### src/rtl/alu_pkg.sv
// Shared ALU definitions: default widths, op-code encoding and the op legality check.
package alu_pkg;
  localparam int XLEN_DEF = 32;
  localparam int OPW_DEF  = 4;

  localparam logic [3:0] ALU_AND = 4'b0000;
  localparam logic [3:0] ALU_OR  = 4'b0001;
  localparam logic [3:0] ALU_ADD = 4'b0010;
  localparam logic [3:0] ALU_SUB = 4'b0110;
  localparam logic [3:0] ALU_SLT = 4'b0111;
  localparam logic [3:0] ALU_SRA = 4'b1000;
  localparam logic [3:0] ALU_XOR = 4'b1100;
  localparam logic [3:0] ALU_SLL = 4'b1101;
  localparam logic [3:0] ALU_SRL = 4'b1110;
  localparam logic [3:0] ALU_NOP = 4'b1111;

  function automatic logic is_legal_op(input logic [3:0] op);
    logic ok;
    case (op)
      ALU_AND, ALU_OR, ALU_ADD, ALU_SUB, ALU_SLT,
      ALU_SRA, ALU_XOR, ALU_SLL, ALU_SRL: ok = 1'b1;
      default:                            ok = 1'b0;
    endcase
    return ok;
  endfunction
endpackage

### src/rtl/alu_rr_arb2.sv
// Two-way combinational grant for the shared ALU; round-robin by default,
// fixed priority to requester 0 when ALU_ARB_FIXED_PRIO_EN is defined.
module alu_rr_arb2 (
  input  logic i_clk,
  input  logic i_rst,
  input  logic i_req0_vld,
  input  logic i_req1_vld,
  output logic o_gnt0,
  output logic o_gnt1
);
`ifdef ALU_ARB_FIXED_PRIO_EN
  logic w_unused;
  assign w_unused = i_clk ^ i_rst;
  assign o_gnt0   = i_req0_vld;
  assign o_gnt1   = i_req1_vld & ~i_req0_vld;
`else
  // r_rr_ptr names the requester that wins the next tie
  logic r_rr_ptr;
  assign o_gnt0 = i_req0_vld & (~i_req1_vld | ~r_rr_ptr);
  assign o_gnt1 = i_req1_vld & ~o_gnt0;

  always_ff @(posedge i_clk) begin
    if (i_rst) begin
      r_rr_ptr <= 1'b0;
    end else if (o_gnt0 | o_gnt1) begin
      r_rr_ptr <= o_gnt0;
    end
  end
`endif
endmodule

### src/rtl/alu_share_arb.sv
// Shares one integer ALU between the execute path (req0) and an auxiliary unit (req1);
// 2-cycle request-to-response, no response backpressure. Option: ALU_ARB_FIXED_PRIO_EN.
module alu_share_arb
  import alu_pkg::*;
#(
  parameter int XLEN = XLEN_DEF,
  parameter int OPW  = OPW_DEF
) (
  input  logic            clk,
  input  logic            rst,
  input  logic            req0_valid,
  output logic            req0_ready,
  input  logic [OPW-1:0]  req0_op,
  input  logic [XLEN-1:0] req0_a,
  input  logic [XLEN-1:0] req0_b,
  input  logic            req1_valid,
  output logic            req1_ready,
  input  logic [OPW-1:0]  req1_op,
  input  logic [XLEN-1:0] req1_a,
  input  logic [XLEN-1:0] req1_b,
  output logic            rsp0_valid,
  output logic [XLEN-1:0] rsp0_result,
  output logic            rsp0_zero,
  output logic            rsp0_err,
  output logic            rsp1_valid,
  output logic [XLEN-1:0] rsp1_result,
  output logic            rsp1_zero,
  output logic            rsp1_err,
  output logic [OPW-1:0]  alu_op,
  output logic [XLEN-1:0] alu_a,
  output logic [XLEN-1:0] alu_b,
  input  logic [XLEN-1:0] alu_result,
  input  logic            alu_zero
);
  logic            w_gnt0, w_gnt1, w_xfer;
  logic [OPW-1:0]  w_sel_op;
  logic [XLEN-1:0] w_sel_a, w_sel_b;

  logic            r_iss_vld, r_iss_id, r_iss_ill;
  logic [OPW-1:0]  r_iss_op;
  logic [XLEN-1:0] r_iss_a, r_iss_b;

  logic            r_rsp_vld  [2];
  logic [XLEN-1:0] r_rsp_res  [2];
  logic            r_rsp_zero [2];
  logic            r_rsp_err  [2];

  alu_rr_arb2 u_arb (
    .i_clk      (clk),
    .i_rst      (rst),
    .i_req0_vld (req0_valid),
    .i_req1_vld (req1_valid),
    .o_gnt0     (w_gnt0),
    .o_gnt1     (w_gnt1)
  );

  assign req0_ready = w_gnt0;
  assign req1_ready = w_gnt1;
  assign w_xfer     = w_gnt0 | w_gnt1;
  assign w_sel_op   = w_gnt1 ? req1_op : req0_op;
  assign w_sel_a    = w_gnt1 ? req1_a  : req0_a;
  assign w_sel_b    = w_gnt1 ? req1_b  : req0_b;

  always_ff @(posedge clk) begin
    if (rst) begin
      r_iss_vld <= 1'b0;
      r_iss_id  <= 1'b0;
      r_iss_ill <= 1'b0;
      r_iss_op  <= ALU_NOP;
      r_iss_a   <= '0;
      r_iss_b   <= '0;
    end else begin
      r_iss_vld <= w_xfer;
      if (w_xfer) begin
        r_iss_id  <= w_gnt1;
        r_iss_ill <= ~is_legal_op(w_sel_op);
        r_iss_op  <= w_sel_op;
        r_iss_a   <= w_sel_a;
        r_iss_b   <= w_sel_b;
      end
    end
  end

  // An illegal code never reaches the ALU; it sees a NOP with zeroed operands instead
  always_comb begin
    alu_op = ALU_NOP;
    alu_a  = '0;
    alu_b  = '0;
    if (r_iss_vld && !r_iss_ill) begin
      alu_op = r_iss_op;
      alu_a  = r_iss_a;
      alu_b  = r_iss_b;
    end
  end

  always_ff @(posedge clk) begin
    if (rst) begin
      for (int i = 0; i < 2; i++) begin
        r_rsp_vld[i]  <= 1'b0;
        r_rsp_res[i]  <= '0;
        r_rsp_zero[i] <= 1'b0;
        r_rsp_err[i]  <= 1'b0;
      end
    end else begin
      r_rsp_vld[0] <= r_iss_vld & ~r_iss_id;
      r_rsp_vld[1] <= r_iss_vld & r_iss_id;
      if (r_iss_vld) begin
        r_rsp_res[r_iss_id]  <= r_iss_ill ? '0 : alu_result;
        r_rsp_zero[r_iss_id] <= r_iss_ill ? 1'b0 : alu_zero;
        r_rsp_err[r_iss_id]  <= r_iss_ill;
      end
    end
  end

  assign rsp0_valid  = r_rsp_vld[0];
  assign rsp0_result = r_rsp_res[0];
  assign rsp0_zero   = r_rsp_zero[0];
  assign rsp0_err    = r_rsp_err[0];
  assign rsp1_valid  = r_rsp_vld[1];
  assign rsp1_result = r_rsp_res[1];
  assign rsp1_zero   = r_rsp_zero[1];
  assign rsp1_err    = r_rsp_err[1];
endmodule

### config.mk
export PLATFORM = asap7
export DESIGN_NAME = alu_share_arb
export DESIGN_NICKNAME = d
export VERILOG_FILES = /design/src/rtl/alu_pkg.sv /design/src/rtl/alu_rr_arb2.sv /design/src/rtl/alu_share_arb.sv
export SDC_FILE = /design/constraint.sdc
export NUM_CORES = 1
export LEC_CHECK = 0
export ABC_AREA = 1
export BUFFER_PORTS_ARGS = -buffer_cell BUFx2_ASAP7_75t_R
export CORE_UTILIZATION = 31
export CORNER = BC
export DETAILED_ROUTE_END_ITERATION = 10
export PLACE_DENSITY = 0.58
export SYNTH_ARGS = -nofsm -noshare
export SYNTH_HDL_FRONTEND = slang
export SYNTH_SLANG_ARGS = --single-unit
### constraint.sdc
# times in ps, capacitances in fF
create_clock -name clk -period 230 [get_ports clk]
set_input_delay 0 -clock clk [delete_from_list [all_inputs] [get_ports clk]]
set_output_delay 0 -clock clk [all_outputs]
set_load 5 [all_outputs]
## After elaboration in Yosys (flattened, before gate mapping)

Memories as Yosys holds them, arrays and structs flattened.
Cells that the tools add are included.

- Mux-type cells: 27
- Bitwise logic cells: 13
- Reductions and logical operators: 5

Operators with widths:

| operator | count |
|---|---|
| $mux 32 | 6 |
| $reduce_or 32->1 | 1 |
| $mux 1 | 19 |
| $mux 4 | 2 |
| $not 1->1 | 5 |
| $and 1x1->1 | 4 |
| $or 1x1->1 | 4 |
| $reduce_or 1->1 | 2 |
| $logic_and 1x1->1 | 1 |
| $logic_not 1->1 | 1 |

- Input bits: 173
- Memory bits (writable): 70
- Bits in registers: 72
- Output and inout bits: 140
- Logic and storage cells: 57
- Memories: 5
- Memory bits (read-only): 16

Memories:

| memory | words | width | rd ports | clocked after memory_dff | write ports | RTL line | source |
|---|---|---|---|---|---|---|---|
| r_rsp_res | 2 | 32 | 2 | 0 | 2 | alu_share_arb.sv:44 | `logic [XLEN-1:0] r_rsp_res [2];` |
| (no name shown) | 16 | 1 | 1 | 0 | 0 | alu_pkg.sv:19 | `case (op)` |
| r_rsp_err | 2 | 1 | 2 | 0 | 2 | alu_share_arb.sv:46 | `logic r_rsp_err [2];` |
| r_rsp_vld | 2 | 1 | 2 | 0 | 2 | alu_share_arb.sv:43 | `logic r_rsp_vld [2];` |
| r_rsp_zero | 2 | 1 | 2 | 0 | 2 | alu_share_arb.sv:45 | `logic r_rsp_zero [2];` |

## Longest topological paths before layout

Gate-level depths: netlist (run 1).
An unclocked memory read counts as a cell.

- Word-level depth: 10
- Depth in mapped cells: 8
- Mapped depth without buffers: 8

## By module

A second synthesis (run 1) with hierarchy kept.

- Cells, all modules: 725
- Area total of the unflattened synthesis: 93.983 um^2

By module, submodules not included:

| module | instances | area an instance (um^2) | cells each | sequential area each (um^2) |
|---|---|---|---|---|
| alu_share_arb | 1 | 92.860 | 716 | 41.116 |
| alu_rr_arb2 | 1 | 1.123 | 9 | 0.292 |

## Least setup slack after synthesis (run 1)

OpenSTA, ideal clock, no wires.

- Path type: reg2reg
- Start: register u_arb.r_rr_ptr
- End: register r_iss_a[17]
- Library setup time: 15.4 ps
- Clock period less this slack: 174.1 ps
- Data arrival time: 158.7 ps
- Slack: 55.9 ps
- Buffers on the path: 2
- Data required time: 214.6 ps
- Stages on the path, launching flop included: 6
- Cells stage by stage: DFFHQNx1 AOI21x1 BUFx3 BUFx3 OA21x2 AO32x1

- Cells in the longest elaborated chain, start to end: 6
- Elaborated cells between the ends (all ways): 7
- Classes of those cells: mux (1); bitwise (6)

Ends and longest elaborated chain:

| what | RTL line | source |
|---|---|---|
| from (decl) | alu_rr_arb2.sv:18 | `logic r_rr_ptr;` |
| from (signal assigned) | alu_rr_arb2.sv:26 | `r_rr_ptr <= o_gnt0;` |
| $not 1->1 (*) | alu_rr_arb2.sv:19 | `assign o_gnt0 = i_req0_vld & (~i_req1_vld \| ~r_rr_ptr);` |
| $or 1x1->1 (*) | alu_rr_arb2.sv:19 |  |
| $and 1x1->1 (*) | alu_rr_arb2.sv:19 |  |
| $not 1->1 | alu_rr_arb2.sv:20 | `assign o_gnt1 = i_req1_vld & ~o_gnt0;` |
| $and 1x1->1 | alu_rr_arb2.sv:20 |  |
| $mux 32 / $or 1x1->1 (equally long branches) | alu_share_arb.sv:61, alu_share_arb.sv:59 |  |
| to (signal assigned) | alu_share_arb.sv:78 | `r_iss_a <= w_sel_a;` |
| to (decl) | alu_share_arb.sv:41 | `logic [XLEN-1:0] r_iss_a, r_iss_b;` |

Mark *: on every way between the ends. The rest lies on a longest branch, timed or not.
A chain may end at the register's enable or synchronous reset.

## Final worst setup path (run 1)

- Start: register u_arb.r_rr_ptr
- End: output req1_ready

- Cells in the longest elaborated chain, start to end: 5

Ends and longest elaborated chain:

| what | RTL line | source |
|---|---|---|
| $not 1->1 | alu_rr_arb2.sv:19 |  |
| $or 1x1->1 | alu_rr_arb2.sv:19 |  |
| $and 1x1->1 | alu_rr_arb2.sv:19 |  |
| $not 1->1 | alu_rr_arb2.sv:20 |  |
| $and 1x1->1 | alu_rr_arb2.sv:20 |  |
| to (decl) | alu_share_arb.sv:17 | `output logic req1_ready,` |

Every way passes these cells.

==> results of run 1 <==
-- sequential cells by signal, indices dropped and copies added, names as in the netlist --
register,flops
r_rsp_err,2
r_rsp_vld,2
u_arb.r_rr_ptr,1
r_rsp_res,64
r_iss_ill,1
r_iss_id,1
r_iss_b,32
r_iss_vld,1
r_rsp_zero,2
r_iss_op,4
r_iss_a,32
-- cells in the final DEF (no fill, tap or decap), types with 9 or more instances in the layout --
cell type  Yosys  routed
BUFx2         61     819
INVx1        144     144
DFFHQNx1     142     140
AO32x1       130     130
OA21x2        67      67
AND3x1        66      66
OR2x2         64      64
BUFx10         0      16
NOR2x1        12      12
NAND2x1       10      10
BUFx6f         0       9
-- cell families after synthesis --
family	share of synthesized area, %
buffers and inverters	12.7
flip-flops	45.6
AND/OR/NAND/NOR	14.7
AO/OA/AOI/OAI	26.9
-- power groups by stage --
stage	Clock (W)	Combinational [W]	Sequential, W
global route	0.00106	0.000733	0.00103
CTS	0.00103	0.000577	0.00103
detailed placement	0	0.000491	0.00106
floorplan	0	0.000350	0.00106
global placement	0	0.000490	0.00106
finish	0.00102	0.000705	0.00103
-- metal layers --
layer	routed length, um	share of wire, %	GRT usage [%]
M3	1480	46	17.7
M6	0	0	0
M5	136	4.3	3.42
M7	0	0	0
M4	487	15	5.60
M2	1080	34	20.4
-- area by class of cell --
class,instances,share of cell area [%]
clock inverter,11,1.00
multi-input combinational,370,24.1
timing repair buffer,837,39.4
tap,126,2.34
inverter,146,4.09
clock buffer,20,2.77
sequential,142,26.4
-- critical path: stages, from the launching register on --
cell and delay, ps:
DFFHQNx2 45, AOI21x1 22, BUFx8 31, BUFx6f 27
-- worst min path at each step --
| stage | start | end | slack, ps | cells after the start |
|---|---|---|---|---|
| after floorplan | rst | r_iss_ill$_SDFFE_PP0P_ | -5 | 1 |
| after global placement | rst | r_iss_ill$_SDFFE_PP0P_ | 14 | 2 |
| after detailed placement | rst | r_iss_ill$_SDFFE_PP0P_ | 14 | 2 |
| after CTS | req1_b[17] | r_iss_b[17]$_SDFFE_PP0P_ | -38 | 3 |
| after global routing | req0_a[2] | r_iss_a[2]$_SDFFE_PP0P_ | -38 | 3 |
| final | req0_a[4] | r_iss_a[4]$_SDFFE_PP0P_ | -34 | 3 |
-- per-stage QoR --
stage	cells	utilization, %
6_report	1652	54.2
5_1_grt	1652	54.2
4_1_cts	1374	47.1
3_5_place_dp	1111	39.2
3_3_place_gp	1111	39.2
2_1_floorplan	727	-
-- repair_timing --
item,4_1_cts,5_1_grt
pin swaps,0,1
hold buffers,232,276
gates resized for setup,2,8
endpoints found under the setup margin,1,3
endpoints found under the hold margin,139,74
setup buffers,0,2
==> impl_metrics.ini, run 1 <==
[outcome]
status = complete, but fails checks
violations = negative hold slack

[clock_tree]
cts_num_sinks = 142
root_buffer = BUFx4
ctsHtreeMaxLevel = 4
clk_path_buf_depth = 2
clk_latency_ps = 61
cts_tree = done
path_clk_slew_ps = 13
numCtsBuffers = 17

[sta]
fin_crit_sh_pct = 96.2
whs_ps = -34.3
finalHoldViolations = 46
fmax_mhz = 4520
report.final.slew_viol_count = 0
setup_viol = 0
fin_ws_ps = 8.72
finClkSkew_ps = 2.94
slew_headroom_pct = 59.8
tightest_slew_ps = 129
min_period_ps = 221
finalSetupTns_ps = 0

[pwr]
p_per_area_nw_per_um2 = 17500
pwr-share-comb_pct = 25.6
vdd_ir_drop_max_mv = 6.87
clock_power_share_pct = 37.0
power_w = 0.00275
seq_power_share_pct = 37.4
swShare_pct = 28.9
p_int_w = 0.00196
total_leakage_power_nw = 100
p_sw_w = 0.000795

[placement]
gp_congestion = 0.544
place_area_um2 = 114
dpl_worst_slack_ps = 32.8
dpl.hpwl_mm = 1.89
port_buffers = 312

[routing]
routed_wl_mm = 3.18
drc = 0
drt-pass1-iter-count = 4
num_vias = 10400
drt_iter0_markers = 168
avgViaCountPerCell = 6.27
drtAntennaViolNets = 0
wl_per_cell_um = 1.93

[global_route]
grt_pass1_vias = 8710
track_usage_pct = 9.55
grt_pass1_wl_mm = 4.43
grt_max_degree = 71
overflow = 0

[yosys]
synthFlopType = DFFHQNx1
yosysSeqAreaShare_pct = 45.6
synth_nets = 900
synth_area_leaders = DFFHQNx1, AO32x1, OA21x2
yosysTopAreaCell = DFFHQNx1
synth-async-reset-ratio_pct = 0
yosys_warnings = 1
synth.most_common_cell = INVx1
synth_seq_cells = 142
netlist.area_leader.share_pct = 45.6
synth.avg_cell_area_um2 = 0.125
syn_inst = 727
synth_commonest_cells = INVx1, DFFHQNx1, AO32x1
synth_cell_types = 20
synthesis.area_um2 = 90.8

[finish]
syn2layout_area_growth_pct = 73.1
seqCellArea_um2 = 41.4
nNetsFinal = 1687
design_area_um2 = 157
n_fill_cell = 1476
multiInputGateArea_um2 = 37.9
diodes = 0
drive_above_1_share_pct = 65.9

[worst_setup_path]
reg2reg_slack_ps = 14
startpoint = u_arb.r_rr_ptr$_SDFFE_PP0P_
reg2reg_from = u_arb.r_rr_ptr$_SDFFE_PP0P_
startpoint_type = register
path_class = register to primary output
critPathRequiredTime_ps = 230
crit_path_end = req1_ready
reg2reg_depth = 6
endpoint_kind = primary output
cp_max_fo = 54
crit_arrival_ps = 221
r2r-end = r_iss_b[28]$_SDFFE_PP0P_

[min_path]
hold_class = primary input to register

[die]
ios = 313
die_area_um2 = 365
die_x_um = 19.1
dieHeight_um = 19.1
rows = 63
initial_core_util_pct = 31.3
core_area_um2 = 290

[job]
cap_violations = 0
Power figures use the tool's default switching activity.
==> run 2: changes to the inputs <==
PLACE_DENSITY = default   (was 0.58)
PLACE_DENSITY_LB_ADDON = 0.08   (was default)
REMOVE_ABC_BUFFERS = 1   (was default)
==> impl_metrics.ini, run 2 (synthesis gave the netlist of run 1 again) <==
[die]
rows = 63
initial_core_util_pct = 31.3
core_area_um2 = 290
ios = 313
dieHeight_um = 19.1
die_area_um2 = 365
die_x_um = 19.1

[clock_tree]
cts_tree = done
cts_num_sinks = 142
clk_latency_ps = 62
root_buffer = BUFx4
numCtsBuffers = 17
path_clk_slew_ps = 14
ctsHtreeMaxLevel = 4
postCtsSetupBuffers = 0
clk_path_buf_depth = 2

[worst_setup_path]
cp_max_fo = 51
reg2reg_from = u_arb.r_rr_ptr$_SDFFE_PP0P_
slowest_delay_ps = 46
path_class = register to primary output
critPathRequiredTime_ps = 230
reg2reg_depth = 7
crit_arrival_ps = 227
startpoint_type = register
reg2reg_slack_ps = 5
r2r-end = r_iss_b[4]$_SDFFE_PP0P_
slowest_stage = DFFHQNx1
endpoint_kind = primary output
cp_cell_sequence = INVx1 -> BUFx6f -> AND3x1 -> BUFx2

[finish]
largest_reg_flops = 64
layout_common_cells = BUFx2, INVx1, DFFHQNx1, AO32x1, OA21x2
n_fill_cell = 1625
syn2layout_area_growth_pct = 74.8
reg_top3 = r_rsp_res x64, r_iss_a x32, r_iss_b x32
diodes = 0
largest_register = r_rsp_res
final_cell_count_no_fill = 1653
layout_commonest_cell = BUFx2
final_util_pct = 54.7
nNetsFinal = 1687
drive_above_1_share_pct = 65.9

[sta]
setup_viol = 0
min_period_ps = 227
slew_headroom_pct = 48.9
fmax_mhz = 4410
fin_crit_sh_pct = 98.6
tightest_slew_ps = 163
whs_ps = -35.6
finClkSkew_ps = 4.20
report.final.slew_viol_count = 0
finalHoldViolations = 41

[routing]
drt-pass1-iter-count = 3
drtAntennaViolNets = 0
wl_per_cell_um = 1.90
drt_iter0_markers = 206
num_vias = 10200
drc = 0
avgViaCountPerCell = 6.15
routed_wl_mm = 3.13

[placement]
dp_cells = 1112
dpl.hpwl_mm = 1.88
port_buffers = 312
gp_congestion = 0.546

[pwr]
total_leakage_power_nw = 101
vdd_ir_drop_max_mv = 5.51
p_per_area_nw_per_um2 = 18400

[global_route]
grt_max_degree = 71
grt_pass1_wl_mm = 4.51
track_usage_pct = 9.67
overflow = 0
grt_pass1_vias = 8854

[min_path]
hp-start = req0_a[29]
hold_class = primary input to register
min_to = r_iss_a[29]$_SDFFE_PP0P_
min_path_cells = 3

[job]
cap_violations = 0

[outcome]
violations = negative hold slack
status = complete, but fails checks
==> run 2: per-stage QoR <==
step           setup TNS [ps]  instance area (um^2)  total power [W]  setup WS, ps
5_1_grt                 -2.41                   159          0.00300         -2.41
2_1_floorplan          -17216                  85.7          0.00139          -115
4_1_cts                     0                   138          0.00282          3.23
3_5_place_dp                0                   114          0.00155          32.2
3_3_place_gp                0                   114          0.00155          35.4
6_report                    0                   159          0.00293          3.13
==> run 2: how the worst max path moves through the flow <==
stage | cells after the start | slack [ps] | start | endpoint
final | 4 | 3 | r_iss_vld$_SDFF_PP0_ | alu_a[28]
after global routing | 7 | -2 | u_arb.r_rr_ptr$_SDFFE_PP0P_ | r_iss_b[4]$_SDFFE_PP0P_
after CTS | 4 | 3 | r_iss_vld$_SDFF_PP0_ | alu_b[1]
after detailed placement | 5 | 32 | u_arb.r_rr_ptr$_SDFFE_PP0P_ | r_iss_a[1]$_SDFFE_PP0P_
after global placement | 5 | 35 | u_arb.r_rr_ptr$_SDFFE_PP0P_ | r_iss_a[12]$_SDFFE_PP0P_
after floorplan | 3 | -115 | r_iss_ill$_SDFFE_PP0P_ | alu_op[0]
==> run 2: area by class of cell <==
class | count | area, um^2 | area share [%]
clock inverters | 9 | 2.29 | 1.44
flip-flops and latches | 142 | 41.4 | 26.1
repair buffers | 837 | 61.5 | 38.7
multi-input cells | 370 | 37.9 | 23.8
inverters | 146 | 6.43 | 4.05
well taps | 126 | 3.67 | 2.31
clock buffers | 23 | 5.63 | 3.54
==> run 2: report_power, final <==
group          switching (W)  internal (W)  total [W]
logic               0.000329      0.000367   0.000696
registers          0.0000199       0.00101    0.00103
clock network       0.000462      0.000741    0.00120
total               0.000811       0.00212    0.00293
==> run 2: timing repair <==
item	in CTS	in global routing
pin swaps	0	0
resized for setup	3	1
endpoints found under the hold margin	140	74
hold buffers	230	279
setup endpoints to repair	51	47
==> run 2: per-layer routing <==
metal  up-vias  track usage (%)  wire length [um]
M4         163             5.88               415
M1        4102                -                 -
M7           -                0                 0
M6           0                0                 0
M2        5233             20.5              1150
M5           0             3.61               145
M3         668             17.7              1420
==> run 2: worst max-delay path, delay by kind of cell (launching register included) <==
kind / cells / cell delay [ps]
buf+inv: 3 / 68
flops: 1 / 46
simple gates: 1 / 29
==> run 3: changes to the inputs <==
CORE_UTILIZATION = 43   (was 31)
CTS_BUF_LIST = BUFx16f_ASAP7_75t_R   (was default)
CTS_CLUSTER_SIZE = 10   (was default)
==> impl_metrics.ini, run 3 (synthesis gave the netlist of run 1 again) <==
[outcome]
status = finished, final reports clean

[finish]
final_cell_count_no_fill = 1534
nNetsFinal = 1588
diodes = 0
largest_register = r_rsp_res
syn2layout_area_growth_pct = 66.8
layout_commonest_cell = BUFx2
layout_common_cells = BUFx2, INVx1, DFFHQNx1, AO32x1, OA21x2
reg_top3 = r_rsp_res x64, r_iss_a x32, r_iss_b x32
largest_reg_flops = 64
drive_above_1_share_pct = 63.5

[clock_tree]
numCtsBuffers = 17
clk_latency_ps = 46
root_buffer = BUFx16f
cts_hold_buf = 228
ctsHtreeMaxLevel = 4
clk_path_buf_depth = 2
cts_tree = done
ctsResizeCount = 0
path_clk_slew_ps = 9
cts_num_sinks = 142
postCtsSetupBuffers = 0

[die]
ios = 313
core_area_um2 = 207
die_x_um = 16.5
initial_core_util_pct = 43.9
die_area_um2 = 273
dieHeight_um = 16.5
rows = 53

[routing]
drt-pass1-iter-count = 4
routed_wl_mm = 2.93
num_vias = 9902
wl_per_cell_um = 1.91
drtAntennaViolNets = 0
drc = 0
avgViaCountPerCell = 6.46
drt_iter0_markers = 165

[sta]
tightest_slew_ps = 107
slew_headroom_pct = 66.5
report.final.slew_viol_count = 0
finalHoldViolations = 0
setup_viol = 0
rsz0062_at_grt = false
whs_ps = 3.20
min_period_ps = 212
fmax_mhz = 4730
finClkSkew_ps = 3.66
fin_crit_sh_pct = 92.0

[worst_setup_path]
path_class = register to register
slowest_delay_ps = 49
slowest_stage = DFFHQNx1
startpoint_type = register
crit_arrival_ps = 246
critPathRequiredTime_ps = 264
cp_max_fo = 40
cp_cell_sequence = AOI21x1 -> BUFx3 -> OA21x2 -> AO32x1 -> BUFx2
reg2reg_slack_ps = 18
endpoint_kind = register

[placement]
dpl.hpwl_mm = 1.74
gp_congestion = 0.558
port_buffers = 312
dp_cells = 1096

[pwr]
p_per_area_nw_per_um2 = 19500
power_w = 0.00296
vdd_ir_drop_max_mv = 8.48
total_leakage_power_nw = 95.1

[global_route]
grt_max_degree = 69
use_m3_pct = 21.5
top_usage_layer = M2
m4_usage_pct = 6.23
use_m2_pct = 25.0
grt_pass1_wl_mm = 4.20
overflow = 0
grt_pass1_vias = 8667
track_usage_pct = 11.8

[min_path]
hold_class = primary input to register

[job]
cap_violations = 0
==> run 3: cell count changes in the layout (fill, tap and decap cells not counted), sizes merged <==
cell  delta
BUF    -104
INV      +5
==> run 3: through the flow <==
step                      instance area, um^2  TNS, ps  setup WS [ps]  utilization (%)
after global placement                    113        0           37.4             54.8
after floorplan                          85.7   -17216           -115                -
after CTS                                 139        0           17.7             66.9
after detailed placement                  113        0           35.7             54.8
after global routing                      152        0           10.6             73.2
final                                     152        0           18.4             73.2
==> run 3: final cells by class <==
cell class | instances | area, um^2
fillers | 1119 | 55.6
repair buffers | 738 | 54.3
flip-flops and latches | 142 | 41.4
multi-input cells | 370 | 37.9
inverters | 146 | 6.43
clock buffers | 18 | 5.77
well taps | 106 | 3.09
clock inverters | 14 | 2.65
==> run 3: routing by layer <==
metal  wire length, um  share of wire [%]  vias up
M3                1410                 48      831
M2                 968                 33     4997
M4                 399                 14      170
M5                 157                5.4        0
M6                   0                  0        0
M1                   -                  -     3904
M7                   0                  0        -
==> run 3: worst paths after layout <==
path                                         end  cells past startpoint                            from
setup / recovery        r_iss_b[17]$_SDFFE_PP0P_                      5     u_arb.r_rr_ptr$_SDFFE_PP0P_
hold / removal       u_arb.r_rr_ptr$_SDFFE_PP0P_                      4                      req1_valid
setup reg to reg        r_iss_b[17]$_SDFFE_PP0P_                      5     u_arb.r_rr_ptr$_SDFFE_PP0P_
hold reg to reg   r_rsp_res[1][11]$_SDFFCE_PN0P_                      2  r_rsp_res[1][11]$_SDFFCE_PN0P_
==> run 3: power by group <==
group | internal (W) | switching (W) | total, W
sequential | 0.00101 | 0.0000231 | 0.00104
clock | 0.000759 | 0.000501 | 0.00126
combinational | 0.000341 | 0.000317 | 0.000658
==> run 3: worst max-delay path, delay by kind of cell, from the launching register on <==
family | cells | cell delay (ps)
compound gates | 3 | 79
buf+inv | 2 | 53
flops | 1 | 49
